## config.mk

```make
export PLATFORM = ihp-sg13g2
export DESIGN_NAME = regfile_sync
export DESIGN_NICKNAME = d
export VERILOG_FILES = /design/src/rtl/regfile_sync.sv
export SDC_FILE = /design/constraint.sdc
export NUM_CORES = 1
export LEC_CHECK = 0
export BUFFER_PORTS_ARGS = -buffer_cell sg13g2_buf_2
export CAP_MARGIN = 20
export CORE_MARGIN = 20
export CORE_UTILIZATION = 35
export DETAILED_ROUTE_END_ITERATION = 16
export PLACE_DENSITY = 0.61
export SYNTH_ARGS = -nofsm -noshare
export SYNTH_HDL_FRONTEND = slang
export SYNTH_SLANG_ARGS = --single-unit
```

## constraint.sdc

```tcl
create_clock -name clk_i -period 1.77 [get_ports clk_i]
set_input_delay 0 -clock clk_i [delete_from_list [all_inputs] [get_ports clk_i]]
set_output_delay 0 -clock clk_i [all_outputs]
set_load 0.02 [all_outputs]
```

## src/rtl/regfile_sync.sv

```systemverilog
//------------------------------------------------------------------------------
// Module      : regfile_sync
// Description : 2**DEPTH x WIDTH register file, one write port, two registered
//               read ports, hardware clear sweep to INIT_VAL after reset.
// Revision    : 1.0 - initial release
//------------------------------------------------------------------------------
`default_nettype none

module regfile_sync #(
    parameter int unsigned      WIDTH    = 8,
    parameter int unsigned      DEPTH    = 4,
    parameter logic [WIDTH-1:0] INIT_VAL = '0
) (
    input  logic             clk_i,
    input  logic             rst_i,
    input  logic             cs_ni,
    input  logic             we_i,
    input  logic [DEPTH-1:0] waddr_i,
    input  logic [WIDTH-1:0] wdata_i,
    input  logic             re_a_i,
    input  logic [DEPTH-1:0] raddr_a_i,
    output logic [WIDTH-1:0] rdata_a_o,
    output logic             valid_a_o,
    input  logic             re_b_i,
    input  logic [DEPTH-1:0] raddr_b_i,
    output logic [WIDTH-1:0] rdata_b_o,
    output logic             valid_b_o,
    input  logic             clear_i,
    output logic             busy_o,
    output logic             err_o
);

    localparam int unsigned      c_WORDS     = 2 ** DEPTH;
    localparam logic [DEPTH-1:0] c_LAST_ADDR = {DEPTH{1'b1}};
    localparam logic [0:0]       c_ST_CLEAR  = 1'b0;
    localparam logic [0:0]       c_ST_IDLE   = 1'b1;

    logic [0:0]       state_q, state_d;
    logic [DEPTH-1:0] ptr_q, ptr_d;
    logic             busy_q, busy_d;
    logic             err_q, err_d;
    logic [WIDTH-1:0] rdata_a_q, rdata_a_d;
    logic [WIDTH-1:0] rdata_b_q, rdata_b_d;
    logic             valid_a_q, valid_a_d;
    logic             valid_b_q, valid_b_d;

    logic [WIDTH-1:0] mem [0:c_WORDS-1];

    logic w_accept;
    logic w_wr_en;
    logic w_attempt;

    assign w_accept  = !cs_ni && (state_q == c_ST_IDLE);
    assign w_wr_en   = w_accept && we_i;
    assign w_attempt = !cs_ni && (we_i || re_a_i || re_b_i);

    always_ff @(posedge clk_i or posedge rst_i) begin
        if (rst_i) begin
            state_q   <= c_ST_CLEAR;
            ptr_q     <= '0;
            busy_q    <= 1'b1;
            err_q     <= 1'b0;
            rdata_a_q <= '0;
            rdata_b_q <= '0;
            valid_a_q <= 1'b0;
            valid_b_q <= 1'b0;
        end else begin
            state_q   <= state_d;
            ptr_q     <= ptr_d;
            busy_q    <= busy_d;
            err_q     <= err_d;
            rdata_a_q <= rdata_a_d;
            rdata_b_q <= rdata_b_d;
            valid_a_q <= valid_a_d;
            valid_b_q <= valid_b_d;
        end
    end

    // Storage carries no reset; the sweep that follows reset initialises it.
    always_ff @(posedge clk_i) begin
        if (state_q == c_ST_CLEAR) begin
            mem[ptr_q] <= INIT_VAL;
        end else if (w_wr_en) begin
            mem[waddr_i] <= wdata_i;
        end
    end

    always_comb begin
        state_d = state_q;
        ptr_d   = ptr_q;
        case (state_q)
            c_ST_CLEAR: begin
                if (ptr_q == c_LAST_ADDR) begin
                    state_d = c_ST_IDLE;
                    ptr_d   = '0;
                end else begin
                    ptr_d = ptr_q + 1'b1;
                end
            end
            default: begin
                if (clear_i) begin
                    state_d = c_ST_CLEAR;
                    ptr_d   = '0;
                end
            end
        endcase
    end

    // Reads see the same-cycle write data on an address match (write-first).
    always_comb begin
        busy_d    = (state_d == c_ST_CLEAR);
        err_d     = (state_q == c_ST_CLEAR) && w_attempt;
        valid_a_d = w_accept && re_a_i;
        valid_b_d = w_accept && re_b_i;
        rdata_a_d = rdata_a_q;
        rdata_b_d = rdata_b_q;
        if (valid_a_d) begin
            rdata_a_d = (w_wr_en && (waddr_i == raddr_a_i)) ? wdata_i : mem[raddr_a_i];
        end
        if (valid_b_d) begin
            rdata_b_d = (w_wr_en && (waddr_i == raddr_b_i)) ? wdata_i : mem[raddr_b_i];
        end
    end

    assign rdata_a_o = rdata_a_q;
    assign rdata_b_o = rdata_b_q;
    assign valid_a_o = valid_a_q;
    assign valid_b_o = valid_b_q;
    assign busy_o    = busy_q;
    assign err_o     = err_q;

endmodule

`default_nettype wire

```

======== After elaboration in Yosys (flattened, before gate mapping) ========
Memory sizes are Yosys's and may differ from the RTL's. A register that Yosys moved wholly into a read port is not among the register bits.
Cells that the tools add are included.
word-level totals
  bits in registers ....................... 9
  memory bits (writable) .................. 128
  bits of input ports ..................... 27
  word-level logic and storage cells ...... 35
  memories kept ........................... 1
cells by class
  add/subtract/negate cells ............... 1
  eq/ne operators ......................... 2
  multiplexer cells ....................... 13
  bitwise operators ....................... 2
  reductions and logical operators ........ 10
memory list
  memory  words  width  rd ports  clocked after memory_dff  wr ports  line  text
  mem     16     8      2         2                         1         47    logic [WIDTH-1:0] mem [0:c_WORDS-1];
operator list
  operator               count
  $mux W4                4
  $mux W1                8
  $mux W8                1
  $reduce_or A8 Y1       1
  $logic_and A1 B1 Y1    6
  $add A4 B1 Y4 const B  1
  $eq A4 B4 Y1 const B   1
  $logic_or A1 B1 Y1     2
  $ne A2 B2 Y1 const B   1
  $not A1 Y1             2
  $logic_not A1 Y1       1

======== Logic depth before layout (Yosys ltp) ========
Gate-level depths: netlist of the first run.
  depth in word-level cells ............... 8
  depth in mapped cells ................... 9

======== Least setup slack after synthesis of the first run ========
Ideal clock, no wire load.
  kind .................................... register to register
  start ................................... register state_q
  end ..................................... memory mem[2][1]
  arrival ................................. 1.164 ns
  required time ........................... 1.648 ns
  path slack .............................. 0.484 ns
  cell stages (with the launch flop) ...... 10
  buffers on the path ..................... 4
  path through ............................ dfrbpq_1 > buf_8 > nand3b_1 > buf_4 > mux2_1 > buf_8 > nor2b_2 > nor2b_1 > buf_4 > mux2_1
between the ends
  longest elaborated chain between the ends .. 7
  elaborated cells on any way between the ends .. 10
ends and longest elaborated chain
  element                                           line  text
  from (decl)                                       38    logic [0:0] state_q, state_d;
  from (signal assigned)                            59    state_q <= c_ST_CLEAR;
  from (signal assigned)                            68    state_q <= state_d;
  $logic_and A1 B1 Y1                               53    assign w_accept = !cs_ni && (state_q == c_ST_IDLE);
  $logic_and A1 B1 Y1                               54    assign w_wr_en = w_accept && we_i;
  $mux W1                                           83    end else if (w_wr_en) begin
  $mux W1                                           81    if (state_q == c_ST_CLEAR) begin
  $mux W1 (implied by the code)                     84    mem[waddr_i] <= wdata_i;
  $reduce_or A8 Y1 (no source line)                 -
  $mux W8 (no source line) (tied with other cells)  -
  to (decl)                                         47
Several ways; a longest one is shown, not always the timed one.

======== Worst setup path after layout of the first run ========
  start ................................... register state_q
  end ..................................... memory mem[7][1]
Same word-level chain as after synthesis.

==> run metrics, run 1 <==
Hold WC Path Type in -> reg; combinational share of power 18.6%; count leader, synth dfrbpq_1; CP Launch Point state_q; Die Ht 249 um; Final Setup Violations 0; Port Buf Inserts 46; CTS Buffer Depth 3; global-route wire length before repair 45,900 um; CTS Buf Count 49; initial antenna violation count 0; synthesized instance count 610; routed len/inst 36.1 um; Fmax achieved 628 MHz; Synth cell types 29; first drt pass iteration count 4; Worst setup endpoint mem[7][1]; Reg area 0.00750 mm^2; # IOs 47; Layout Skew 0.0118 ns; CP Capture Type flip-flop; RePlAce Congestion 0.472; H-tree depth 5; TritonCTS Sinks 153; DR DRC count 0; Final Max Tran Viols 0; Reg power frac 47.5%; WL final 31,100 um; Nets 885; Global Route Usage Sum 6.70%; setup_tns 0 ns; Final min period 1.59 ns; max-fanout violation count 1; ys flop type dfrbpq_1; Clock Pin Slew Worst Setup and Hold Paths 0.03 ns; synth cell count leaders dfrbpq_1 (153), mux2_1 (131), mux4_1 (80); DIE AREA 0.0621 mm^2; flops & latches, synth 153; Slew @ Worst Pin 0.392 ns; Reg2Reg Depth 7; via/cell ratio 6.31; Post-CTS Setup Inserts 0; Final Worst Setup Slack 0.177 ns; Synth top area share 49.0%; r2r setup slk 0.18 ns; final hold violations 0; PD cells 629 mW/mm^2; Fill cells 2,464; Avg Cell Area, Syn 25.1 um^2; largest net degree at the start of global routing 17; sequential share of the synthesized area 49.0%; worst endpoint data arrival time 1.84 ns; GR Overflow Total 0; reg2reg end mem[7][1]; ratio of cells with drive above 1 in the final layout 14.4%; DR iter-0 viols 181; antenna viol nets, final 0; clock latency on the worst-skew pair 0.37 ns; CTS root buffer buf_8; overall die width 249 um; Synth area leaders dfrbpq_1 (49%), mux4_1 (20%), mux2_1 (16%), buf_2 (1.9%), buf_4 (1.6%); vias in the first global route 5,864; row count 54; switching share of power 21.1%; Switch Pwr 2440 uW; Post-Syn Area 0.0153 mm^2; reg-to-reg startpoint state_q; multi-input gate area in the final layout 0.00695 mm^2; violated checks max-fanout violations; CP required 2.02 ns; maximum VDD drop 6.01 mV; area grow syn2layout 20.0%; diode count 0; Detail Placement HPWL 23,000 um; clock network fraction of total power 33.9%; Tapcells 0; Initial Util 35.9%; Slew headroom 84.4%; Internal 9110 uW; core area 0.0426 mm^2; Lkg Pwr 1.63 uW; max_cap viols 0; outcome finished with violations; CTS tree done; cell accounting for the most synthesized area dfrbpq_1; CP startpoint kind flip-flop; unrepaired setup endpoints after global routing false; Synth Warn # 1; crit path max fanout 8; Tcrit/Tclk final 90.0%; dpl ws 0.110 ns; vias 5,444; Crit Path Category reg -> reg
-- power by group through the flow --
stage / logic [uW] / registers [uW] / clock network, uW
final: 2150 / 5490 / 3910
after floorplan: 1580 / 5530 / 0
after detailed placement: 2130 / 5520 / 0
after CTS: 2160 / 5490 / 3940
after global placement: 2120 / 5530 / 0
after global routing: 2300 / 5530 / 4090
-- metrics by stage --
| stage | utilization, % | hold WS [ns] | cells | area (um^2) | total power (uW) |
|---|---|---|---|---|---|
| CTS | 43.1 | 0.135 | 863 | 18400 | 11600 |
| floorplan | - | 0.0581 | 737 | 16200 | 7110 |
| finish | 43.1 | 0.173 | 863 | 18400 | 11600 |
| global route | 43.1 | 0.182 | 863 | 18400 | 11900 |
| global placement | 38.9 | 0.177 | 793 | 16600 | 7650 |
| detailed placement | 38.9 | 0.179 | 793 | 16600 | 7660 |
-- cells by family after synthesis --
kind of cell              count (synthesis)  synth area share (%)
AOI/OAI and AO/OA                        42                  3.25
xor gates and xnor gates                  4                 0.379
buffers and inverters                    89                  5.57
DFF                                     153                  49.0
muxes                                   211                  35.4
other                                     1                0.0474
and+or+nand+nor                         110                  6.33
-- worst min path at each step --
stage,start,end,cells after the start
after floorplan,cs_ni,err_o,1
after global placement,cs_ni,err_o,2
after detailed placement,cs_ni,err_o,2
after CTS,raddr_a_i[1],rdata_a_o[0],5
after global routing,raddr_a_i[1],rdata_a_o[7],5
final,raddr_a_i[1],rdata_a_o[0],5
-- layer usage --
layer / global-route usage [%] / vias up / wire (um)
Metal1: - / 2843 / -
Metal2: 16.0 / 2544 / 16300
Metal3: 11.3 / 53 / 14600
Metal4: 0 / 4 / 285
Metal5: 0 / - / 23
-- repair_timing --
item	in CTS	in global routing
gates resized for setup	0	1
endpoints found under the setup margin	0	6
endpoints found under the hold margin	37	0
hold buffers	14	0
-- area by class of cell --
cell class | count | share of cell area, %
tie cells | 128 | 5.06
inverters | 22 | 0.652
repair buffers | 137 | 7.23
clock buffers | 49 | 8.19
flip-flops and latches | 153 | 40.8
clock inverters | 7 | 0.207
multi-input cells | 367 | 37.8
-- worst max-delay path: stages (launching register included) --
cell      delay [ns]
dfrbpq_1        0.20
buf_1           0.16
buf_1           0.18
and2_2          0.22
buf_2           0.17
and2_1          0.20
buf_1           0.20
mux2_1          0.15
-- state kept, by name, summed over array words and instances, names as in the netlist --
| register | count |
|---|---|
| mem | 128 |
| valid_a_o | 1 |
| rdata_a_o | 8 |
| err_o | 1 |
| valid_b_o | 1 |
| ptr_q | 4 |
| rdata_b_o | 8 |
| state_q | 1 |
| busy_o | 1 |
-- cells in the final DEF (no fill, tap or decap), types with 3 or more instances in the layout --
master / n
a21oi_1: 9
a221oi_1: 16
a22oi_1: 6
and2_1: 15
and3_1: 3
buf_1: 55
buf_16: 16
buf_2: 61
buf_8: 38
dfrbpq_1: 153
dlygate4sd3_1: 14
inv_1: 29
mux2_1: 131
mux4_1: 80
nand2_1: 20
nand2b_1: 27
nand3b_1: 3
nor2_1: 23
nor2b_1: 5
nor3_1: 3
nor4_1: 4
o21ai_1: 7
tiehi: 128
xnor2_1: 4
Power figures use the tool's default switching activity.
==> run 2: changes to the inputs <==
- RECOVER_POWER: unset -> 100
==> run 2 against run 1 <==
Effect of this change:
- critical endpoint is now mem[10][6]
- register-to-register slack worse by 0.05 ns
- critical path type unchanged
- hold slack better by 0.0075 ns
- via count is 0.31% higher
- count of clock-buffer cells in the layout stayed put
- the run still ends with max-fanout violations unresolved
- die area stayed put
- cell area is 0.70% lower
- fmax is 3.3% lower
- total power is 0.76% lower
- setup slack worse by 0.055 ns
- clock power hardly changed
- non-clock buffer count stayed put
==> run metrics, run 2 (same netlist as run 1, synthesis figures left out) <==
outcome finished with violations; violated checks max-fanout violations; RePlAce Congestion 0.472 (unchanged); DR iter-0 viols 228 (+26%); CP startpoint kind flip-flop; commonest cells after routing, fill and taps aside dfrbpq_1 (153), mux2_1 (131), tiehi (128); Nets 885 (unchanged); Fmax achieved 607 MHz (-3.3%); Reg2Reg Depth 8 (+1); Die Ht 249 um (unchanged); vias 5,461 (+0.31%); Lkg Pwr 1.63 uW (about the same); Crit Path Category reg -> reg; Layout Skew 0.0108 ns (-0.00105 ns); CP cell instances buf_1 -> buf_1 -> nor2_1 -> a21o_1 -> and2_1 -> nand2_1 -> buf_1 -> mux2_1; WL final 31,000 um (-0.31%); diode count 0 (unchanged); Post-Layout Inst Area 0.0182 mm^2 (-0.70%); CTS Buf Count 49 (unchanged); routing usage on Metal4 0% (unchanged); overall die width 249 um (unchanged); Switch Pwr 2420 uW (-0.81%); routed len/inst 36.0 um (-0.31%); max_cap viols 0 (unchanged); PD cells 629 mW/mm^2 (about the same); Tapcells 0 (unchanged); Fill cells 2,491 (+1.1%); Internal 9040 uW (-0.75%); Placed Instance Area 0.0166 mm^2 (unchanged); CTS root buffer buf_8; buffers and inverters on the worst path 3 (-1); ratio of cells with drive above 1 in the final layout 11.2% (-3.1 points); DR DRC count 0 (unchanged); most common cell after layout, fill and taps aside dfrbpq_1; CP required 2.02 ns (about the same); hold path depth 5 (unchanged); core area 0.0426 mm^2 (unchanged); Final Max Tran Viols 0 (unchanged); GR Util Metal3 11.3% (unchanged); TritonCTS Sinks 153 (unchanged); area grow syn2layout 19.2%; Final min period 1.65 ns (+0.0548 ns); vias in the first global route 5,864 (unchanged); CTS Buffer Depth 3 (unchanged); Hold WC Path Type in -> reg; max FFs per register 128 (unchanged); crit path max fanout 8 (unchanged); maximum VDD drop 6.01 mV (about the same); largest net degree at the start of global routing 17 (unchanged); row count 54 (unchanged); Metal2 Use GR 16.0% (unchanged); setup_tns 0 ns (unchanged); Final Setup Violations 0 (unchanged); CP max stage cell buf_1; global-route wire length before repair 45,900 um (unchanged); antenna viol nets, final 0 (unchanged); switching share of power 21.1% (about the same); Crit path depth 8 (+1); DIE AREA 0.0621 mm^2 (unchanged); Final Worst Setup Slack 0.122 ns (-0.0548 ns); worst endpoint data arrival time 1.89 ns (+0.05 ns); unrepaired setup endpoints after global routing false; final hold violations 0 (unchanged); Slew headroom 78.9% (-5.5 points); first drt pass iteration count 4 (unchanged); clock network fraction of total power 34.1% (+0.2 points); max-fanout violation count 1 (unchanged); initial antenna violation count 0 (unchanged); Post-CTS Setup Inserts 0 (unchanged); slowest stage delay, CP 0.33 ns (+0.11 ns); Crit path top cell by count buf_1; via/cell ratio 6.33 (+0.31%); Clock Pin Slew Worst Setup and Hold Paths 0.03 ns (about the same); H-tree depth 5 (unchanged); # IOs 47 (unchanged); Slew @ Worst Pin 0.529 ns (+0.137 ns); Detail Placement HPWL 23,000 um (unchanged); Port Buf Inserts 46 (unchanged); Biggest register mem; Initial Util 35.9% (unchanged); clock latency on the worst-skew pair 0.37 ns (about the same); dpl ws 0.110 ns (unchanged); Tcrit/Tclk final 93.1% (+3.1 points); GR Overflow Total 0 (unchanged); global route hottest layer Metal2; CP Capture Type flip-flop; combinational share of power 18.0% (-0.6 points); Reg power frac 47.8% (+0.3 points); CTS tree done; Crit path max-delay family buffers and inverters; Global Route Usage Sum 6.70% (unchanged)
==> run 2: cell types whose count changed in the layout (fill, tap and decap cells not counted) <==
cell	delta
buf_1	+22
buf_2	-17
buf_8	-4
nor2b_1	+2
nor2b_2	-2
a21oi_1	+1
a21oi_2	-1
buf_4	-1
nand2b_1	+1
nand2b_2	-1
nor3_1	+1
nor3_2	-1
==> run 2: stage by stage <==
stage          std cells  hold WS (ns)  total power (uW)  util, %
3_5_place_dp         793         0.179              7660     38.9
2_1_floorplan        737        0.0581              7110        -
5_1_grt              863         0.182             11800     42.8
4_1_cts              863         0.135             11600     43.1
3_3_place_gp         793         0.177              7650     38.9
6_report             863         0.180             11500     42.8
==> run 2: worst paths after layout <==
path | start | to | slack (ns)
min reg2reg | rdata_a_o[0] | rdata_a_o[0] | 0.31
max reg2reg | state_q | mem[10][6] | 0.12
min in group asynchronous | rst_i | valid_a_o | 0.32
max | state_q | mem[10][6] | 0.12
min | raddr_a_i[1] | rdata_a_o[0] | 0.18
max in group asynchronous | rst_i | ptr_q[0] | 0.92
==> run 2: worst register-to-register path: stages, from the launching register on <==
cell      delay (ns)
dfrbpq_1        0.20
buf_1           0.16
buf_1           0.18
nor2_1          0.10
a21o_1          0.14
and2_1          0.12
nand2_1         0.05
buf_1           0.33
mux2_1          0.25
==> run 2: what timing repair did <==
action	in CTS	in global routing
hold buffers	14	0
setup endpoints to repair	0	6
resized for setup	0	1
hold endpoints to repair	37	0
==> run 2: final cells by class <==
| class | count | area, um^2 | share of cell area [%] |
|---|---|---|---|
| inverters | 22 | 120 | 0.657 |
| multi-input cells | 367 | 6930 | 38.0 |
| repair buffers | 137 | 1220 | 6.72 |
| clock buffers | 49 | 1500 | 8.25 |
| flip-flops and latches | 153 | 7500 | 41.1 |
| tie cells | 128 | 929 | 5.09 |
| clock inverters | 7 | 38.1 | 0.209 |
==> run 2: per-layer routing <==
layer / vias to the layer above / wire length [um]
Metal1: 2840 / -
Metal2: 2568 / 16200
Metal3: 53 / 14600
Metal4: 0 / 209
Metal5: - / 0
==> run 2: power by group through the flow <==
stage / Clock (uW) / Combinational [uW] / Sequential (uW)
after CTS: 3940 / 2160 / 5490
after detailed placement: 0 / 2130 / 5520
after global placement: 0 / 2120 / 5530
after global routing: 4090 / 2220 / 5530
final: 3910 / 2070 / 5490
after floorplan: 0 / 1580 / 5530
==> run 3: changes to the inputs <==
- clock period: 1.77 -> 1.85 ns (I/O delays scaled with it)
==> run 3 against run 2 <==
Effect of this change:
- the run still ends with max-fanout violations unresolved
- cell area hardly changed
- routed wire length is 1.4% higher
- hold slack worse by 0.15 ns
- register-to-register slack better by 0.02 ns
- critical path type unchanged
- critical endpoint is now mem[0][4]
- highest routed layer unchanged
==> run metrics, run 3 (same netlist as run 1, synthesis figures left out) <==
outcome finished with violations; violated checks max-fanout violations; Placed Instance Area 0.0166 mm^2 (about the same); DR DRC count 0 (unchanged); WL final 31,500 um (+1.4%); clock network fraction of total power 34.1% (about the same); Post-Layout Inst Area 0.0182 mm^2 (about the same); routed len/inst 36.3 um (+1.0%); Reg power frac 47.9% (about the same); Global Route Usage Sum 6.83% (+0.13 points); initial antenna violation count 0 (unchanged); Nets 888 (+0.34%); worst endpoint data arrival time 1.95 ns (+0.06 ns); switching share of power 21.1% (about the same); CTS tree done; CP startpoint kind flip-flop; global-route wire length before repair 46,600 um (+1.5%); Internal 8640 uW (-4.5%); Initial Util 35.9% (unchanged); diode count 0 (unchanged); Clock Pin Slew Worst Setup and Hold Paths 0.03 ns (about the same); Final min period 1.70 ns (+0.0571 ns); CTS Buffer Depth 3 (unchanged); commonest cells after routing, fill and taps aside dfrbpq_1 (153), mux2_1 (131), tiehi (128); # IOs 47 (unchanged); Slew headroom 77.1% (-1.8 points); Switch Pwr 2310 uW (-4.6%); H-tree depth 5 (unchanged); GR Overflow Total 0 (unchanged); Detail Placement HPWL 23,400 um (+1.4%); Tapcells 0 (unchanged); overall die width 249 um (unchanged); via/cell ratio 6.22 (-1.6%); unrepaired setup endpoints after global routing false; most common cell after layout, fill and taps aside dfrbpq_1; CP required 2.10 ns (+0.08 ns); clock latency on the worst-skew pair 0.38 ns (about the same); CTS Buf Count 49 (unchanged); max_cap viols 0 (unchanged); crit path max fanout 7 (-1); maximum VDD drop 7.95 mV (+32%); final cell count without fillers 866 (+0.35%); Biggest register mem; first drt pass iteration count 4 (unchanged); Layout Skew 0.00926 ns (-0.00152 ns); Fmax achieved 587 MHz (-3.3%); Hold WC Path Type in -> reg; dpl ws 0.181 ns (+0.0711 ns); Die Ht 249 um (unchanged); CTS root buffer buf_8; Post-CTS Resized 0 (unchanged); Final Setup Violations 0 (unchanged); final hold violations 0 (unchanged); Crit Path Category reg -> reg; DIE AREA 0.0621 mm^2 (unchanged); Tcrit/Tclk final 92.2% (-0.94 points); antenna viol nets, final 0 (unchanged); combinational share of power 18.0% (about the same); WHS 0.0294 ns (-0.151 ns); largest net degree at the start of global routing 17 (unchanged); row count 54 (unchanged); TritonCTS Sinks 153 (unchanged); RePlAce Congestion 0.471 (-0.15%); ratio of cells with drive above 1 in the final layout 9.93% (-1.3 points); Port Buf Inserts 46 (unchanged); setup_tns 0 ns (unchanged); max-fanout violation count 1 (unchanged); CP Capture Type flip-flop; Final Worst Setup Slack 0.145 ns (+0.0229 ns); Final Max Tran Viols 0 (unchanged); Lkg Pwr 1.64 uW (+0.23%); core area 0.0426 mm^2 (unchanged); max FFs per register 128 (unchanged); vias 5,390 (-1.3%); area grow syn2layout 19.2% (about the same); DR iter-0 viols 199 (-13%); PD cells 600 mW/mm^2 (-4.6%); vias in the first global route 5,996 (+2.3%); dpl cells 795 (+0.25%); Slew @ Worst Pin 0.574 ns (+0.0443 ns)
==> run 3: cell types whose count changed in the layout (fill, tap and decap cells not counted), sizes merged <==
cell,delta
buf,+2
dlygate4sd3,+1
==> run 3: what timing repair did <==
action,in CTS,in global routing
setup buffers,0,0
endpoints found under the hold margin,40,2
hold buffers,14,1
==> run 3: per-layer routing <==
layer / wire, um / track usage (%)
Metal5: 0 / 0
Metal4: 607 / 0.0495
Metal3: 14900 / 11.6
Metal2: 16000 / 16.2
==> run 3: worst paths after layout <==
path | from | endpoint | slack [ns] | cells after the start
worst max-delay path | state_q | mem[0][4] | 0.15 | 6
worst min-delay path | raddr_a_i[1] | rdata_a_o[5] | 0.03 | 4
worst max register to register | state_q | mem[0][4] | 0.15 | 6
worst min register to register | rdata_a_o[0] | rdata_a_o[0] | 0.31 | 2
max in group asynchronous | rst_i | rdata_b_o[6] | 0.98 | 5
min in group asynchronous | rst_i | rdata_a_o[7] | 0.31 | 3
==> run 3: power by group through the flow <==
stage	registers (uW)	logic, uW	clock network [uW]
after floorplan	5290	1510	0
after global placement	5290	2010	0
after detailed placement	5290	2020	0
after CTS	5250	2050	3760
after global routing	5280	2110	3940
final	5250	1970	3740
==> run 3: worst max-delay path, stage by stage, from the launching register on <==
cell and delay, ns:
dfrbpq_1 0.23, nand3b_1 0.23, mux2_1 0.22, nand2b_1 0.16
nor3_1 0.24, buf_1 0.29, mux2_1 0.22
==> run 3: area by class of cell <==
| class | count | area, um^2 |
|---|---|---|
| fillers | 2469 | 24400 |
| tie cells | 128 | 929 |
| flip-flops and latches | 153 | 7500 |
| inverters | 22 | 120 |
| repair buffers | 140 | 1230 |
| clock inverters | 7 | 38.1 |
| multi-input cells | 367 | 6930 |
| clock buffers | 49 | 1500 |
==> run 3: stage by stage <==
step / power (uW) / utilization (%)
final: 11000 / 42.8
after global routing: 11300 / 42.8
after CTS: 11100 / 43.1
after detailed placement: 7310 / 38.9
after global placement: 7300 / 38.9
after floorplan: 6800 / -
